--- src/rtl/baud_tick_gen.sv ---
// Clock-enable baud generator: os_tick at OVERSAMPLE x baud and baud_tick at baud.
// It has four presets, a custom divisor and an RX resync. Define BAUD_FRAC_EN to add the fractional accumulator.
module baud_tick_gen #(
  parameter int CLK_HZ     = 100_000_000,
  parameter int OVERSAMPLE = 8,
  parameter int DIV_W      = 16,
  parameter int FRAC_W     = 4,
  localparam int PH_W      = $clog2(OVERSAMPLE)
) (
  input  logic              clk,
  input  logic              reset_n,
  input  logic              enable,
  input  logic [1:0]        sel_baud,
  input  logic              use_custom,
  input  logic [DIV_W-1:0]  cfg_div,
  input  logic [FRAC_W-1:0] cfg_frac,
  input  logic              cfg_load,
  input  logic              resync,
  output logic              os_tick,
  output logic              baud_tick,
  output logic [PH_W-1:0]   os_phase,
  output logic              cfg_err
);

  function automatic longint baud_rate(input int sel);
    case (sel)
      0:       return 64'd9600;
      1:       return 64'd19200;
      2:       return 64'd57600;
      default: return 64'd115200;
    endcase
  endfunction

  function automatic logic [DIV_W-1:0] preset_div(input int sel);
    return DIV_W'(longint'(CLK_HZ) / (baud_rate(sel) * longint'(OVERSAMPLE)));
  endfunction

  localparam logic [DIV_W-1:0] PRE_DIV [4] = '{preset_div(0), preset_div(1),
                                               preset_div(2), preset_div(3)};

  logic [DIV_W-1:0] cnt_q, cnt_d;
  logic [DIV_W-1:0] d_act_q, d_act_d;
  logic [DIV_W-1:0] sh_div_q, sh_div_d;
  logic             pend_q, pend_d;
  logic [PH_W-1:0]  phase_q, phase_d;
  logic             os_tick_q, os_tick_d;
  logic             baud_q, baud_d;
  logic             err_q, err_d;
  logic             stretch;
  logic [DIV_W-1:0] src_div;
  logic [DIV_W-1:0] last;
  logic             load_ok;

`ifdef BAUD_FRAC_EN
  function automatic logic [FRAC_W-1:0] preset_frac(input int sel);
    longint den;
    longint rem;
    den = baud_rate(sel) * longint'(OVERSAMPLE);
    rem = longint'(CLK_HZ) % den;
    return FRAC_W'((rem * (longint'(1) << FRAC_W) + den / 2) / den);
  endfunction

  localparam logic [FRAC_W-1:0] PRE_FRAC [4] = '{preset_frac(0), preset_frac(1),
                                                 preset_frac(2), preset_frac(3)};

  logic [FRAC_W-1:0] acc_q, acc_d;
  logic              stretch_q, stretch_d;
  logic [FRAC_W-1:0] f_act_q, f_act_d;
  logic [FRAC_W-1:0] sh_frac_q, sh_frac_d;
  logic [FRAC_W-1:0] src_frac;
  logic [FRAC_W:0]   acc_sum;

  assign stretch  = stretch_q;
  assign src_frac = use_custom ? cfg_frac : PRE_FRAC[sel_baud];
  assign acc_sum  = {1'b0, acc_q} + {1'b0, f_act_q};
`else
  logic unused_frac;
  assign unused_frac = ^cfg_frac;
  assign stretch     = 1'b0;
`endif

  assign src_div = use_custom ? cfg_div : PRE_DIV[sel_baud];
  assign load_ok = cfg_load && (src_div >= DIV_W'(2));
  assign last    = d_act_q - DIV_W'(1) + DIV_W'(stretch);

  always_comb begin
    cnt_d     = cnt_q;
    d_act_d   = d_act_q;
    sh_div_d  = sh_div_q;
    pend_d    = pend_q;
    phase_d   = phase_q;
    os_tick_d = 1'b0;
    baud_d    = 1'b0;
    err_d     = err_q;
`ifdef BAUD_FRAC_EN
    acc_d     = acc_q;
    stretch_d = stretch_q;
    f_act_d   = f_act_q;
    sh_frac_d = sh_frac_q;
`endif
    if (resync) begin
      cnt_d   = '0;
      phase_d = PH_W'(OVERSAMPLE / 2);
`ifdef BAUD_FRAC_EN
      acc_d     = '0;
      stretch_d = 1'b0;
`endif
    end else if (enable) begin
      // >= so a shorter divisor applied mid-period still wraps promptly.
      if (cnt_q >= last) begin
        cnt_d     = '0;
        os_tick_d = 1'b1;
        phase_d   = phase_q + PH_W'(1);
        baud_d    = (phase_q == PH_W'(OVERSAMPLE - 1));
`ifdef BAUD_FRAC_EN
        acc_d     = acc_sum[FRAC_W-1:0];
        stretch_d = acc_sum[FRAC_W];
`endif
        if (pend_q) begin
          d_act_d = sh_div_q;
          pend_d  = 1'b0;
`ifdef BAUD_FRAC_EN
          f_act_d = sh_frac_q;
`endif
        end
      end else begin
        cnt_d = cnt_q + DIV_W'(1);
      end
    end else if (pend_q) begin
      d_act_d = sh_div_q;
      pend_d  = 1'b0;
`ifdef BAUD_FRAC_EN
      f_act_d = sh_frac_q;
`endif
    end
    // A load in the same cycle as an apply re-arms pending with the newer value.
    if (cfg_load) begin
      if (load_ok) begin
        sh_div_d = src_div;
        pend_d   = 1'b1;
        err_d    = 1'b0;
`ifdef BAUD_FRAC_EN
        sh_frac_d = src_frac;
`endif
      end else begin
        err_d = 1'b1;
      end
    end
  end

  always_ff @(posedge clk or negedge reset_n) begin
    if (!reset_n) begin
      cnt_q     <= '0;
      d_act_q   <= PRE_DIV[0];
      sh_div_q  <= PRE_DIV[0];
      pend_q    <= 1'b0;
      phase_q   <= '0;
      os_tick_q <= 1'b0;
      baud_q    <= 1'b0;
      err_q     <= 1'b0;
`ifdef BAUD_FRAC_EN
      acc_q     <= '0;
      stretch_q <= 1'b0;
      f_act_q   <= PRE_FRAC[0];
      sh_frac_q <= PRE_FRAC[0];
`endif
    end else begin
      cnt_q     <= cnt_d;
      d_act_q   <= d_act_d;
      sh_div_q  <= sh_div_d;
      pend_q    <= pend_d;
      phase_q   <= phase_d;
      os_tick_q <= os_tick_d;
      baud_q    <= baud_d;
      err_q     <= err_d;
`ifdef BAUD_FRAC_EN
      acc_q     <= acc_d;
      stretch_q <= stretch_d;
      f_act_q   <= f_act_d;
      sh_frac_q <= sh_frac_d;
`endif
    end
  end

  assign os_tick   = os_tick_q;
  assign baud_tick = baud_q;
  assign os_phase  = phase_q;
  assign cfg_err   = err_q;

endmodule

--- config.mk ---
export PLATFORM = ihp-sg13g2
export DESIGN_NAME = baud_tick_gen
export DESIGN_NICKNAME = d
export VERILOG_FILES = /design/src/rtl/baud_tick_gen.sv
export SDC_FILE = /design/constraint.sdc
export NUM_CORES = 1
export LEC_CHECK = 0
export CAP_MARGIN = 40
export CORE_MARGIN = 35
export CORE_UTILIZATION = 41
export CTS_BUF_LIST = sg13g2_buf_8 sg13g2_buf_16
export CTS_CLUSTER_DIAMETER = 100
export DETAILED_ROUTE_END_ITERATION = 10
export DONT_BUFFER_PORTS = 1
export SLEW_MARGIN = 10
export SYNTH_ARGS = -nofsm -noshare
export SYNTH_HDL_FRONTEND = slang
export SYNTH_SLANG_ARGS = --single-unit
--- constraint.sdc ---
create_clock -name clk -period 2.7 [get_ports clk]
set_input_delay 0.54 -clock clk [delete_from_list [all_inputs] [get_ports clk]]
set_output_delay 0.54 -clock clk [all_outputs]
set_load 0.02 [all_outputs]
==> Implementation_results.wiki, run 1 <==
{| class="wikitable"
! Metric !! Value
|-
| Result of the run || finished, final reports clean
|-
| Count of endpoints failing setup in the final report || 0
|-
| Detailed-routed wire length on Metal4 || between 150 and 200 um
|-
| DRT iter0 DRCs || 114
|-
| Number of optimization iterations in the first detailed-route pass || 4
|-
| Yosys warning total || 1
|-
| CTS tree || built
|-
| Yosys top cell area share || between 40% and 50%
|-
| Summed instance area of the synthesized netlist || 0.00584 mm2
|-
| Worst path arrival time || between 2 and 2.5 ns
|-
| Required time of the critical path || approximately 2.8 ns
|-
| Clock skew after layout || 0.00519 ns
|-
| Period utilisation layout || 84.7%
|-
| Post-synth net total || 386
|-
| Total Nets Final || 395
|-
| Yosys reg bits || 55
|-
| Total via count after detailed routing || around 2,400
|-
| Hold_sp || sh_div_q[11]
|-
| Highest-delay cell along the critical path || nor4_2
|-
| Share of final-layout standard cells stronger than drive strength 1 || 4.64%
|-
| Die span in y || 189 um
|-
| Worst slew pin tran || 0.314 ns
|-
| Commonest non-fill, non-tap cells in the layout || dfrbpq_1, nand2_1, o21ai_1
|-
| IO Port Bufs || 0
|-
| Hold-critical path endpoint || sh_div_q[11]
|-
| Biggest area contributors in the synthesized netlist || dfrbpq_1, mux2_1, nand2_1
|-
| Final hold violations || 0
|-
| Wl on Metal2 || 4780 um
|-
| Largest voltage drop on the vdd net || 0.00457 V
|-
| Delay of the slowest cell on the worst path || 0.32 ns
|-
| Cells resized by post-CTS repair || 0
|-
| Hold-fix buffers, CTS || 0
|-
| IO Pins || 34
|-
| Wire length of the first global-routing pass || between 15,000 and 20,000 um
|-
| Number of buffers on the longest clock path || 2
|-
| Max Transition Viols Final || 0
|-
| Avg Cell Area, Syn || about 16 um2
|-
| Worst Setup Start Kind || register
|-
| Number of standard cells after synthesis || 358
|-
| Buf/Inv on CP || 1
|-
| Total congestion overflow after global routing || 0
|-
| Post-layout minimum cycle time || 2.29 ns
|-
| Maximum fanout encountered on the critical timing path || 8
|-
| Worst setup EP type || register
|-
| Most area-hungry cell type in the Yosys netlist || dfrbpq_1
|-
| Pre-CTS setup slack || 0.410 ns
|-
| Layout area overhead || 2.08%
|-
| H-tree depth reported by CTS || 3
|-
| Fmax achieved || 437 MHz
|-
| Most common cell after layout, fill and taps aside || dfrbpq_1
|-
| Relative slew margins || 87.5%
|-
| Die Width || 189 um
|-
| Hold Worst Slack || 0.279 ns
|-
| DRT antenna net count || 0
|-
| Number of buffers inserted by post-CTS setup repair || 0
|-
| Routed WL per cell || 26.2 um
|-
| Number of diodes || 0
|-
| Finished layout cell area || slightly below 0.006 mm2
|-
| Clock insertion delay at the later pin of the skew report || 0.17 ns
|-
| Hold Path Depth || 2
|-
| R2R cell count || 10
|-
| Number of maximum-capacitance violations || 0
|-
| Proportion of synthesized chip area in sequential cells || between 40% and 50%
|-
| Most used flip-flop cell after synthesis || dfrbpq_1
|-
| Final WS setup || just over 0.4 ns
|-
| Initial core utilization || 43.3%
|-
| Cts bufs inserted || 9
|-
| Layout fillers || ~800
|-
| Mean number of vias per cell || 6.69
|-
| Number of max-fanout violations in the final report || 0
|-
| Reg2reg end || d_act_q[5]
|-
| Maximum number of pins on one net before global-route repair || 56
|-
| CTS Sinks || between 50 and 60
|-
| Clk root buf || buf_8
|-
| Leakage component of the power || between 400 and 500 nW
|-
| DIE AREA || 0.0358 mm2
|-
| Metal3 wire len || 4620 um
|-
| Multi-input logic area || 0.00284 mm2
|-
| Power density over the cells || approximately 320 mW/mm2
|-
| Post-layout total power || 1.90 mW
|-
| Count of distinct cell types in the synthesized netlist || 33
|-
| Final weighted congestion in routability-driven placement || 0.524
|-
| Critical path, cell by cell || nand3b_1 > nor4_2 > mux2_1 > a221oi_1 > and4_1 > o21ai_1 > nand4_1 > a21o_1 > buf_1 > mux2_2
|-
| Row Count || 30
|-
| Classification of the worst-slack hold path || register to register
|-
| Area taken by flip-flops and latches || around 0.0027 mm2
|-
| Reg2Reg Launch Point || d_act_q[2]
|-
| Clock slew at reported path FFs || 0.03 ns
|-
| Vias in the first global route || roughly 2,400
|-
| Residual DRC count || 0
|-
| Hpwl dp || 7500 um
|-
| Cell family contributing the most delay on the critical path || simple AND/OR/NAND/NOR gates
|-
| Antenna violations before repair || 0
|-
| Placeable Area || 0.0135 mm2
|-
| R2R setup slack || 0.41 ns
|-
| Unrepaired setup endpoints after global routing || false
|-
| Cell area after placement || between 0.005 and 0.006 mm2
|-
| Type of the setup path with the least slack || register to register
|-
| Total Wirelength || 9590 um
|-
| Well-tap cell count || 0
|-
| Overall routing resource usage || 3.61%
|-
| Accumulated negative setup slack || 0 ns
|}
-- metal layers --
layer,track usage [%],part of all wire [%],vias to the layer above
Metal3,6.39,48,49
Metal2,8.14,50,1093
Metal1,-,-,1305
Metal5,0,0.042,-
Metal4,0.0718,1.9,2
-- worst reg2reg max path: stages (launching register included) --
cell	delay, ns
dfrbpq_1	0.22
nand3b_1	0.25
nor4_2	0.32
mux2_1	0.23
a221oi_1	0.15
and4_1	0.19
o21ai_1	0.11
nand4_1	0.10
a21o_1	0.16
buf_1	0.21
mux2_2	0.23
-- sequential cells by signal, indices dropped and copies added (netlist names) --
register	count
cnt_q	16
d_act_q	16
sh_div_q	16
os_phase	3
baud_tick	1
cfg_err	1
os_tick	1
pend_q	1
-- through the flow --
stage,instances,util [%]
3_5_place_dp,356,42.5
6_report,366,44.2
2_1_floorplan,358,-
3_3_place_gp,356,42.5
4_1_cts,366,44.2
5_1_grt,366,44.2
-- area by class of cell --
cell class                 count  area share (%)
multi-input combinational    267            47.6
sequential                    55            45.2
clock buffer                   9            3.56
timing repair buffer          15            1.83
inverter                      19            1.74
clock inverter                 1          0.0913
-- cell families after synthesis --
| group | Yosys count | share of synthesized area (%) |
|---|---|---|
| AO/OA/AOI/OAI | 66 | 11.4 |
| XOR/XNOR | 23 | 5.72 |
| buffers and inverters | 36 | 5.28 |
| flip-flops | 55 | 46.1 |
| multiplexers | 25 | 7.92 |
| AND/OR/NAND/NOR | 153 | 23.5 |
-- power breakdown --
group / switching, mW / internal, mW
Clock: 0.184 / 0.246
Sequential: 0.0581 / 1.19
Combinational: 0.105 / 0.110
Total: 0.347 / 1.55
-- Yosys cell counts (4+ instances only) --
| cell | instances |
|---|---|
| dfrbpq_1 | 55 |
| nor4_1 | 6 |
| buf_1 | 9 |
| inv_1 | 19 |
| nor2_1 | 29 |
| a21oi_1 | 19 |
| nand3_1 | 12 |
| nand2_1 | 39 |
| xor2_1 | 9 |
| a22oi_1 | 4 |
| nor3_1 | 14 |
| a21o_1 | 6 |
| a221oi_1 | 7 |
| xnor2_1 | 14 |
| o21ai_1 | 30 |
| mux2_1 | 20 |
| nor2b_1 | 12 |
| nand2b_1 | 9 |
| mux2_2 | 5 |
| and2_1 | 6 |
| nand4_1 | 8 |
-- worst max-delay path by stage --
| stage | depth (start not counted) | start | endpoint | slack (ns) |
|---|---|---|---|---|
| floorplan | 13 | d_act_q[2] | d_act_q[12] | 0.82 |
| global placement | 10 | d_act_q[2] | d_act_q[9] | 0.43 |
| detailed placement | 10 | d_act_q[2] | cnt_q[5] | 0.41 |
| CTS | 10 | d_act_q[2] | cnt_q[5] | 0.40 |
| global route | 11 | d_act_q[2] | cnt_q[5] | 0.21 |
| finish | 10 | d_act_q[2] | d_act_q[5] | 0.41 |
Note: power is estimated with default switching activity, not from simulation.
==> run 2: changes to the inputs <==
--- a/config.mk
+++ b/config.mk
@@ -5,6 +5,7 @@
 export SDC_FILE = /design/constraint.sdc
 export NUM_CORES = 1
 export LEC_CHECK = 0
+export ABC_AREA = 1
 export CAP_MARGIN = 40
 export CORE_MARGIN = 35
 export CORE_UTILIZATION = 41
==> constraint.sdc (replaced) <==
create_clock -name clk -period 2.23 [get_ports clk]
set_input_delay 0.446 -clock clk [delete_from_list [all_inputs] [get_ports clk]]
set_output_delay 0.446 -clock clk [all_outputs]
set_load 0.02 [all_outputs]
==> run 2 against run 1 <==
  * Design area down 0.49%
  * Total power up 23%
  * Cell count up 11%
  * Synthesized cell count up 6.7%
  * Area after synthesis down 4.5%
  * Hold slack better by 0.0092 ns
  * Fmax up 7.8%
==> Implementation_results.wiki, run 2 <==
{| class="wikitable"
! Metric !! Value
|-
| Result of the run || finished, final reports clean (unchanged)
|-
| Layout fillers || 796 (was 807)
|-
| Placeable Area || 0.0132 mm2 (was 0.0135 mm2)
|-
| Final hold violations || 0 (unchanged)
|-
| Avg Cell Area, Syn || 14.6 um2 (was 16.3 um2)
|-
| CTS Sinks || 55 (unchanged)
|-
| Mean number of vias per cell || 5.81 (was 6.69)
|-
| Largest registers || cnt_q x16, d_act_q x16, sh_div_q x16 (unchanged)
|-
| Relative slew margins || 91.0% (was 87.5%)
|-
| Well-tap cell count || 0 (unchanged)
|-
| Wire length of the first global-routing pass || 13,600 um (was 15,300 um)
|-
| Classification of the worst-slack hold path || register to register (unchanged)
|-
| Number of max-fanout violations in the final report || 0 (unchanged)
|-
| Count of distinct cell types in the synthesized netlist || 25 (was 33)
|-
| Max Transition Viols Final || 0 (unchanged)
|-
| Clock insertion delay at the later pin of the skew report || 0.18 ns (was 0.17 ns)
|-
| Post-synth net total || 410 (was 386)
|-
| Number of cells in the finished layout apart from fillers || 406 (was 366)
|-
| Detailed-routed wire length on Metal4 || 41 um (was 180 um)
|-
| Maximum number of pins on one net before global-route repair || 56 (unchanged)
|-
| Residual DRC count || 0 (unchanged)
|-
| Unrepaired setup endpoints after global routing || true (was false)
|-
| Post-synth top cells || nand2_1, dfrbpq_1, inv_1 (was dfrbpq_1, nand2_1, o21ai_1)
|-
| DRT antenna net count || 0 (unchanged)
|-
| Total via count after detailed routing || 2,358 (was 2,449)
|-
| Largest voltage drop on the vdd net || 0.00561 V (was 0.00457 V)
|-
| Summed instance area of the synthesized netlist || 0.00557 mm2 (was 0.00584 mm2)
|-
| Most used flip-flop cell after synthesis || dfrbpq_1 (unchanged)
|-
| Number of optimization iterations in the first detailed-route pass || 4 (unchanged)
|-
| Required time of the critical path || 2.29 ns (was 2.75 ns)
|-
| Clock slew at reported path FFs || 0.03 ns (about the same)
|-
| Clock skew after layout || 0.00519 ns (about the same)
|-
| Clk root buf || buf_8 (unchanged)
|-
| Overall routing resource usage || 3.45% (was 3.61%)
|-
| Total Wirelength || 8520 um (was 9590 um)
|-
| Worst slew pin tran || 0.225 ns (was 0.314 ns)
|-
| Die Width || 187 um (was 189 um)
|-
| Number of standard cells after synthesis || 382 (was 358)
|-
| Yosys top cell area share || 48.3% (was 46.1%)
|-
| Commonest non-fill, non-tap cells in the layout || nand2_1, dfrbpq_1, inv_1 (was dfrbpq_1, nand2_1, o21ai_1)
|-
| Routed WL per cell || 21.0 um (was 26.2 um)
|-
| Share of final-layout standard cells stronger than drive strength 1 || 15.5% (was 4.64%)
|-
| Post-layout total power || 2.33 mW (was 1.90 mW)
|-
| Vias in the first global route || 2,409 (was 2,446)
|-
| Worst path arrival time || 2.19 ns (was 2.34 ns)
|-
| Worst setup EP type || register (unchanged)
|-
| Final weighted congestion in routability-driven placement || 0.544 (was 0.524)
|-
| Worst Setup Start Kind || register (unchanged)
|-
| IO Pins || 34 (unchanged)
|-
| Number of maximum-capacitance violations || 0 (unchanged)
|-
| Most area-hungry cell type in the Yosys netlist || dfrbpq_1 (unchanged)
|-
| Cts bufs inserted || 9 (unchanged)
|-
| Number of diodes || 0 (unchanged)
|-
| Post-layout minimum cycle time || 2.12 ns (was 2.29 ns)
|-
| Die span in y || 187 um (was 189 um)
|-
| Antenna violations before repair || 0 (unchanged)
|-
| Yosys warning total || 1 (unchanged)
|-
| Initial core utilization || 42.3% (was 43.3%)
|-
| Count of endpoints failing setup in the final report || 0 (unchanged)
|-
| Biggest area contributors in the synthesized netlist || dfrbpq_1, nand2_1, nand3_1 (was dfrbpq_1, mux2_1, nand2_1)
|-
| Hold-fix buffers, CTS || 0 (unchanged)
|-
| IO Port Bufs || 0 (unchanged)
|-
| Period utilisation layout || 95.2% (was 84.7%)
|-
| Wl on Metal2 || 4080 um (was 4780 um)
|-
| Leakage component of the power || 480 nW (was 497 nW)
|-
| Total Nets Final || 435 (was 395)
|-
| Type of the setup path with the least slack || register to register (unchanged)
|-
| Placed insts || 386 (was 356)
|-
| Library cell with the highest instance count after synthesis || nand2_1 (was dfrbpq_1)
|-
| Number of buffers on the longest clock path || 2 (unchanged)
|-
| Power density over the cells || 393 mW/mm2 (was 318 mW/mm2)
|-
| Layout area overhead || 6.41% (was 2.08%)
|-
| CTS tree || built (unchanged)
|-
| Yosys reg bits || 55 (unchanged)
|-
| H-tree depth reported by CTS || 3 (unchanged)
|-
| DRT iter0 DRCs || 72 (was 114)
|-
| Metal3 wire len || 4400 um (was 4620 um)
|-
| DIE AREA || 0.0348 mm2 (was 0.0358 mm2)
|-
| Row Count || 30 (unchanged)
|-
| Most common cell after layout, fill and taps aside || nand2_1 (was dfrbpq_1)
|-
| Proportion of synthesized chip area in sequential cells || 48.3% (was 46.1%)
|-
| Hold Worst Slack || 0.288 ns (was 0.279 ns)
|-
| Fmax achieved || 471 MHz (was 437 MHz)
|-
| Maximum fanout encountered on the critical timing path || 7 (was 8)
|-
| Total congestion overflow after global routing || 0 (unchanged)
|-
| Hpwl dp || 6490 um (was 7500 um)
|}
-- run 2: cell types whose count changed after synthesis, sizes merged, moves of 7 or more --
cell and change:
nand2 +60, mux2 -20, buf -7, o21ai -14, nor2b -11, inv +24, xor2 -9, a221oi -7
nand3 +25, nor2 +14
-- run 2: kinds of logic after synthesis --
logic type | count (synthesis) | synth area share (%)
xor+xnor | 12 | 3.13
mux | 5 | 1.63
flops | 55 | 48.3
simple gates | 210 | 32.3
compound gates | 47 | 7.97
buf+inv | 53 | 6.64
-- run 2: cell type report --
class	instances	area, um2	share of cell area, %
flip-flops and latches	55	2700	45.5
multi-input cells	274	2550	43.0
inverters	43	240	4.04
repair buffers	24	225	3.79
clock buffers	9	212	3.58
clock inverters	1	5.44	0.0918
-- run 2: critical path: stages (launching register included) --
cell and delay, ns:
dfrbpq_2 0.20, inv_4 0.03, nand3_1 0.11, nor3_2 0.16, nand3_1 0.15, nor3_2 0.12
nand3_1 0.16, nor3_2 0.18, buf_1 0.12, nand3_1 0.07, nand3_1 0.06, nand2_1 0.07
nor2_2 0.07, nand2_2 0.06, nand2_2 0.04, nand2_2 0.05, nand2_2 0.07, nand2_2 0.12
buf_8 0.11, nand2_2 0.04, nand2_2 0.04
-- run 2: metrics by stage --
step                cell area (um2)  setup TNS [ns]  setup slack, ns  utilization (%)
finish                         5930               0            0.107             45.0
global route                   5930           -1.73          -0.0898             45.0
CTS                            5770               0           0.0748             43.8
detailed placement             5550               0           0.0941             42.1
global placement               5550               0            0.142             42.1
floorplan                      5570               0            0.244                -
-- run 2: layer usage --
layer / up-vias / share of wire (%) / track usage (%)
Metal4: 0 / 0.48 / 0
Metal5: - / 0 / 0
Metal2: 1018 / 48 / 6.95
Metal3: 11 / 52 / 6.84
Metal1: 1329 / - / -
-- run 2: power by group --
group	total [mW]	internal, mW	switching, mW
clock	0.526	0.298	0.227
combinational	0.263	0.117	0.146
sequential	1.54	1.48	0.0659
total	2.33	1.89	0.439
-- run 2: final timing paths --
check | endpoint | slack (ns) | startpoint | cells after the start
hold reg to reg | sh_div_q[6] | 0.29 | sh_div_q[6] | 2
max in group asynchronous | baud_tick | 1.82 | reset_n | 0
min in group asynchronous | cfg_err | 0.37 | reset_n | 0
hold / removal | sh_div_q[6] | 0.29 | sh_div_q[6] | 2
setup reg to reg | d_act_q[6] | 0.11 | d_act_q[0] | 20
setup / recovery | d_act_q[6] | 0.11 | d_act_q[0] | 20
-- run 2: repair_timing --
| item | in CTS | in global routing |
|---|---|---|
| setup buffers | 0 | 10 |
| resized for setup | 0 | 23 |
| endpoints found under the setup margin | 0 | 33 |
==> run 3: changes to the inputs <==
--- a/config.mk
+++ b/config.mk
@@ -5,7 +5,6 @@
 export SDC_FILE = /design/constraint.sdc
 export NUM_CORES = 1
 export LEC_CHECK = 0
-export ABC_AREA = 1
 export CAP_MARGIN = 40
 export CORE_MARGIN = 35
 export CORE_UTILIZATION = 41
==> run 3 against run 2 <==
  * Hold slack got worse by 0.0076 ns
  * Setup slack better by 0.078 ns
  * Core utilization fell by 0.19 points
  * Cell count shrank 7.9%
  * Clock skew is 0.0020 ns lower
  * Critical path depth down 8
  * Critical path type unchanged
  * Clock-buffer cell count is the same
  * Non-clock buffer count down 1
==> Implementation_results.wiki, run 3 (synthesized netlist as in run 1, its figures left out) <==
{| class="wikitable"
! Metric !! Value
|-
| Worst setup EP type || register (unchanged)
|-
| Hold Worst Slack || 0.281 ns (was 0.288 ns)
|-
| Period utilisation layout || 91.7% (was 95.2%)
|-
| Row Count || 30 (unchanged)
|-
| Worst Setup Start Kind || register (unchanged)
|-
| Placed insts || 360 (was 386)
|-
| Max Transition Viols Final || 0 (unchanged)
|-
| Initial core utilization || 43.3% (was 42.3%)
|-
| Mean number of vias per cell || 6.51 (was 5.81)
|-
| Number of optimization iterations in the first detailed-route pass || 4 (unchanged)
|-
| Post-layout minimum cycle time || 2.05 ns (was 2.12 ns)
|-
| Layout area overhead || 3.67% (was 6.41%)
|-
| Routed WL per cell || 25.8 um (was 21.0 um)
|-
| Worst slew pin tran || 0.330 ns (was 0.225 ns)
|-
| Classification of the worst-slack hold path || register to register (unchanged)
|-
| Reg2reg end || d_act_q[13] (was d_act_q[6])
|-
| Hold Path Depth || 2 (unchanged)
|-
| Die Width || 189 um (was 187 um)
|-
| Total Nets Final || 403 (was 435)
|-
| Cts bufs inserted || 9 (unchanged)
|-
| Highest-delay cell along the critical path || dfrbpq_1 (was dfrbpq_2)
|-
| Required time of the critical path || 2.29 ns (about the same)
|-
| Number of maximum-capacitance violations || 0 (unchanged)
|-
| R2R cell count || 12 (was 20)
|-
| Final WS setup || 0.185 ns (was 0.107 ns)
|-
| Number of buffers on the longest clock path || 2 (unchanged)
|-
| Total congestion overflow after global routing || 0 (unchanged)
|-
| Critical Path Start || d_act_q[1] (was d_act_q[0])
|-
| Finished layout cell area || 0.00605 mm2 (was 0.00593 mm2)
|-
| DRT iter0 DRCs || 79 (was 72)
|-
| Share of final-layout standard cells stronger than drive strength 1 || 5.88% (was 15.5%)
|-
| Commonest non-fill, non-tap cells in the layout || dfrbpq_1, nand2_1, o21ai_1 (was nand2_1, dfrbpq_1, inv_1)
|-
| Post-layout total power || 2.31 mW (was 2.33 mW)
|-
| H-tree depth reported by CTS || 3 (unchanged)
|-
| DRT antenna net count || 0 (unchanged)
|-
| Largest voltage drop on the vdd net || 0.00281 V (was 0.00561 V)
|-
| Overall routing resource usage || 3.64% (was 3.45%)
|-
| Layout fillers || 841 (was 796)
|-
| CTS tree || built (unchanged)
|-
| Total Wirelength || 9650 um (was 8520 um)
|-
| Largest registers || cnt_q x16, d_act_q x16, sh_div_q x16 (unchanged)
|-
| Placeable Area || 0.0135 mm2 (was 0.0132 mm2)
|-
| Final hold violations || 0 (unchanged)
|-
| Antenna violations before repair || 0 (unchanged)
|-
| Worst path arrival time || 2.10 ns (was 2.19 ns)
|-
| Critical path, cell by cell || nand3b_1 > buf_4 > buf_1 > nor2_1 > xnor2_1 > a221oi_1 > nor4_1 > o21ai_1 > nand4_1 > a21o_1 > buf_2 > mux2_1 (was inv_4 > nand3_1 > nor3_2 > nand3_1 > nor3_2 > nand3_1 > nor3_2 > buf_1 > nand3_1 > nand3_1 > nand2_1 > nor2_2 > nand2_2 > nand2_2 > nand2_2 > nand2_2 > nand2_2 > buf_8 > nand2_2 > nand2_2)
|-
| Accumulated negative setup slack || 0 ns (unchanged)
|-
| Delay of the slowest cell on the worst path || 0.21 ns (was 0.20 ns)
|-
| Reg2Reg Launch Point || d_act_q[1] (was d_act_q[0])
|-
| Clock skew after layout || 0.00321 ns (was 0.00519 ns)
|-
| Fmax achieved || 489 MHz (was 471 MHz)
|-
| Well-tap cell count || 0 (unchanged)
|-
| CTS Sinks || 55 (unchanged)
|-
| IO Pins || 34 (unchanged)
|-
| Area taken by flip-flops and latches || 0.00269 mm2 (was 0.00270 mm2)
|-
| Number of max-fanout violations in the final report || 0 (unchanged)
|-
| Total via count after detailed routing || 2,435 (was 2,358)
|-
| Hold_sp || sh_div_q[11] (was sh_div_q[6])
|-
| Clock slew at reported path FFs || 0.03 ns (about the same)
|-
| Clk root buf || buf_8 (unchanged)
|-
| Vias in the first global route || 2,460 (was 2,409)
|-
| Die span in y || 189 um (was 187 um)
|-
| Maximum fanout encountered on the critical timing path || 7 (unchanged)
|-
| Multi-input logic area || 0.00285 mm2 (was 0.00255 mm2)
|-
| R2R setup slack || 0.18 ns (was 0.11 ns)
|-
| Leakage component of the power || 485 nW (was 480 nW)
|-
| Final weighted congestion in routability-driven placement || 0.525 (was 0.544)
|-
| Result of the run || finished, final reports clean (unchanged)
|-
| Relative slew margins || 86.8% (was 91.0%)
|-
| Count of endpoints failing setup in the final report || 0 (unchanged)
|-
| Number of diodes || 0 (unchanged)
|-
| Type of the setup path with the least slack || register to register (unchanged)
|-
| Pre-CTS setup slack || 0.0473 ns (was 0.0941 ns)
|-
| Maximum number of pins on one net before global-route repair || 56 (unchanged)
|-
| Power density over the cells || 381 mW/mm2 (was 393 mW/mm2)
|-
| IO Port Bufs || 0 (unchanged)
|-
| Unrepaired setup endpoints after global routing || false (was true)
|-
| Crit path to || d_act_q[13] (was d_act_q[6])
|-
| Fin util || 44.8% (was 45.0%)
|-
| Cell area after placement || 0.00578 mm2 (was 0.00555 mm2)
|-
| Wire length of the first global-routing pass || 15,400 um (was 13,600 um)
|-
| Residual DRC count || 0 (unchanged)
|-
| Hpwl dp || 7520 um (was 6490 um)
|-
| Clock insertion delay at the later pin of the skew report || 0.17 ns (was 0.18 ns)
|-
| Most common cell after layout, fill and taps aside || dfrbpq_1 (was nand2_1)
|-
| DIE AREA || 0.0358 mm2 (was 0.0348 mm2)
|-
| Number of cells in the finished layout apart from fillers || 374 (was 406)
|}
## run 3: critical path, delay by kind of cell (launching register included)
kind            cells  cell delay (ns)
compound gates      3             0.56
simple gates        4             0.54
buf+inv             3             0.36
flops               1             0.21
mux                 1             0.15
xor+xnor            1             0.10
## run 3: routing by layer
metal / GRT usage [%] / wire length (um)
Metal2: 8.09 / 4910
Metal3: 6.59 / 4500
Metal4: 0 / 239
Metal5: 0 / 0
## run 3: worst min-delay path by stage
stage                               to
after floorplan           sh_div_q[11]
after global placement    sh_div_q[11]
after detailed placement  sh_div_q[14]
after CTS                 sh_div_q[14]
after global routing      sh_div_q[15]
final                     sh_div_q[11]
## run 3: what timing repair did
item                                    4_1_cts  5_1_grt
setup buffers                                 0        4
gates resized for setup                       0        2
endpoints found under the setup margin        0       25
hold buffers                                  0        0
## run 3: area by class of cell
class	count	area share, %
Multi-Input combinational cell	267	47.2
Sequential cell	55	44.5
Clock buffer	9	3.51
Timing Repair Buffer	23	3.03
Inverter	19	1.71
Clock inverter	1	0.0899
## run 3: where the power goes
group	total, mW	internal, mW	switching, mW
registers	1.52	1.45	0.0706
clock network	0.516	0.298	0.218
logic	0.274	0.142	0.133
total	2.31	1.89	0.421
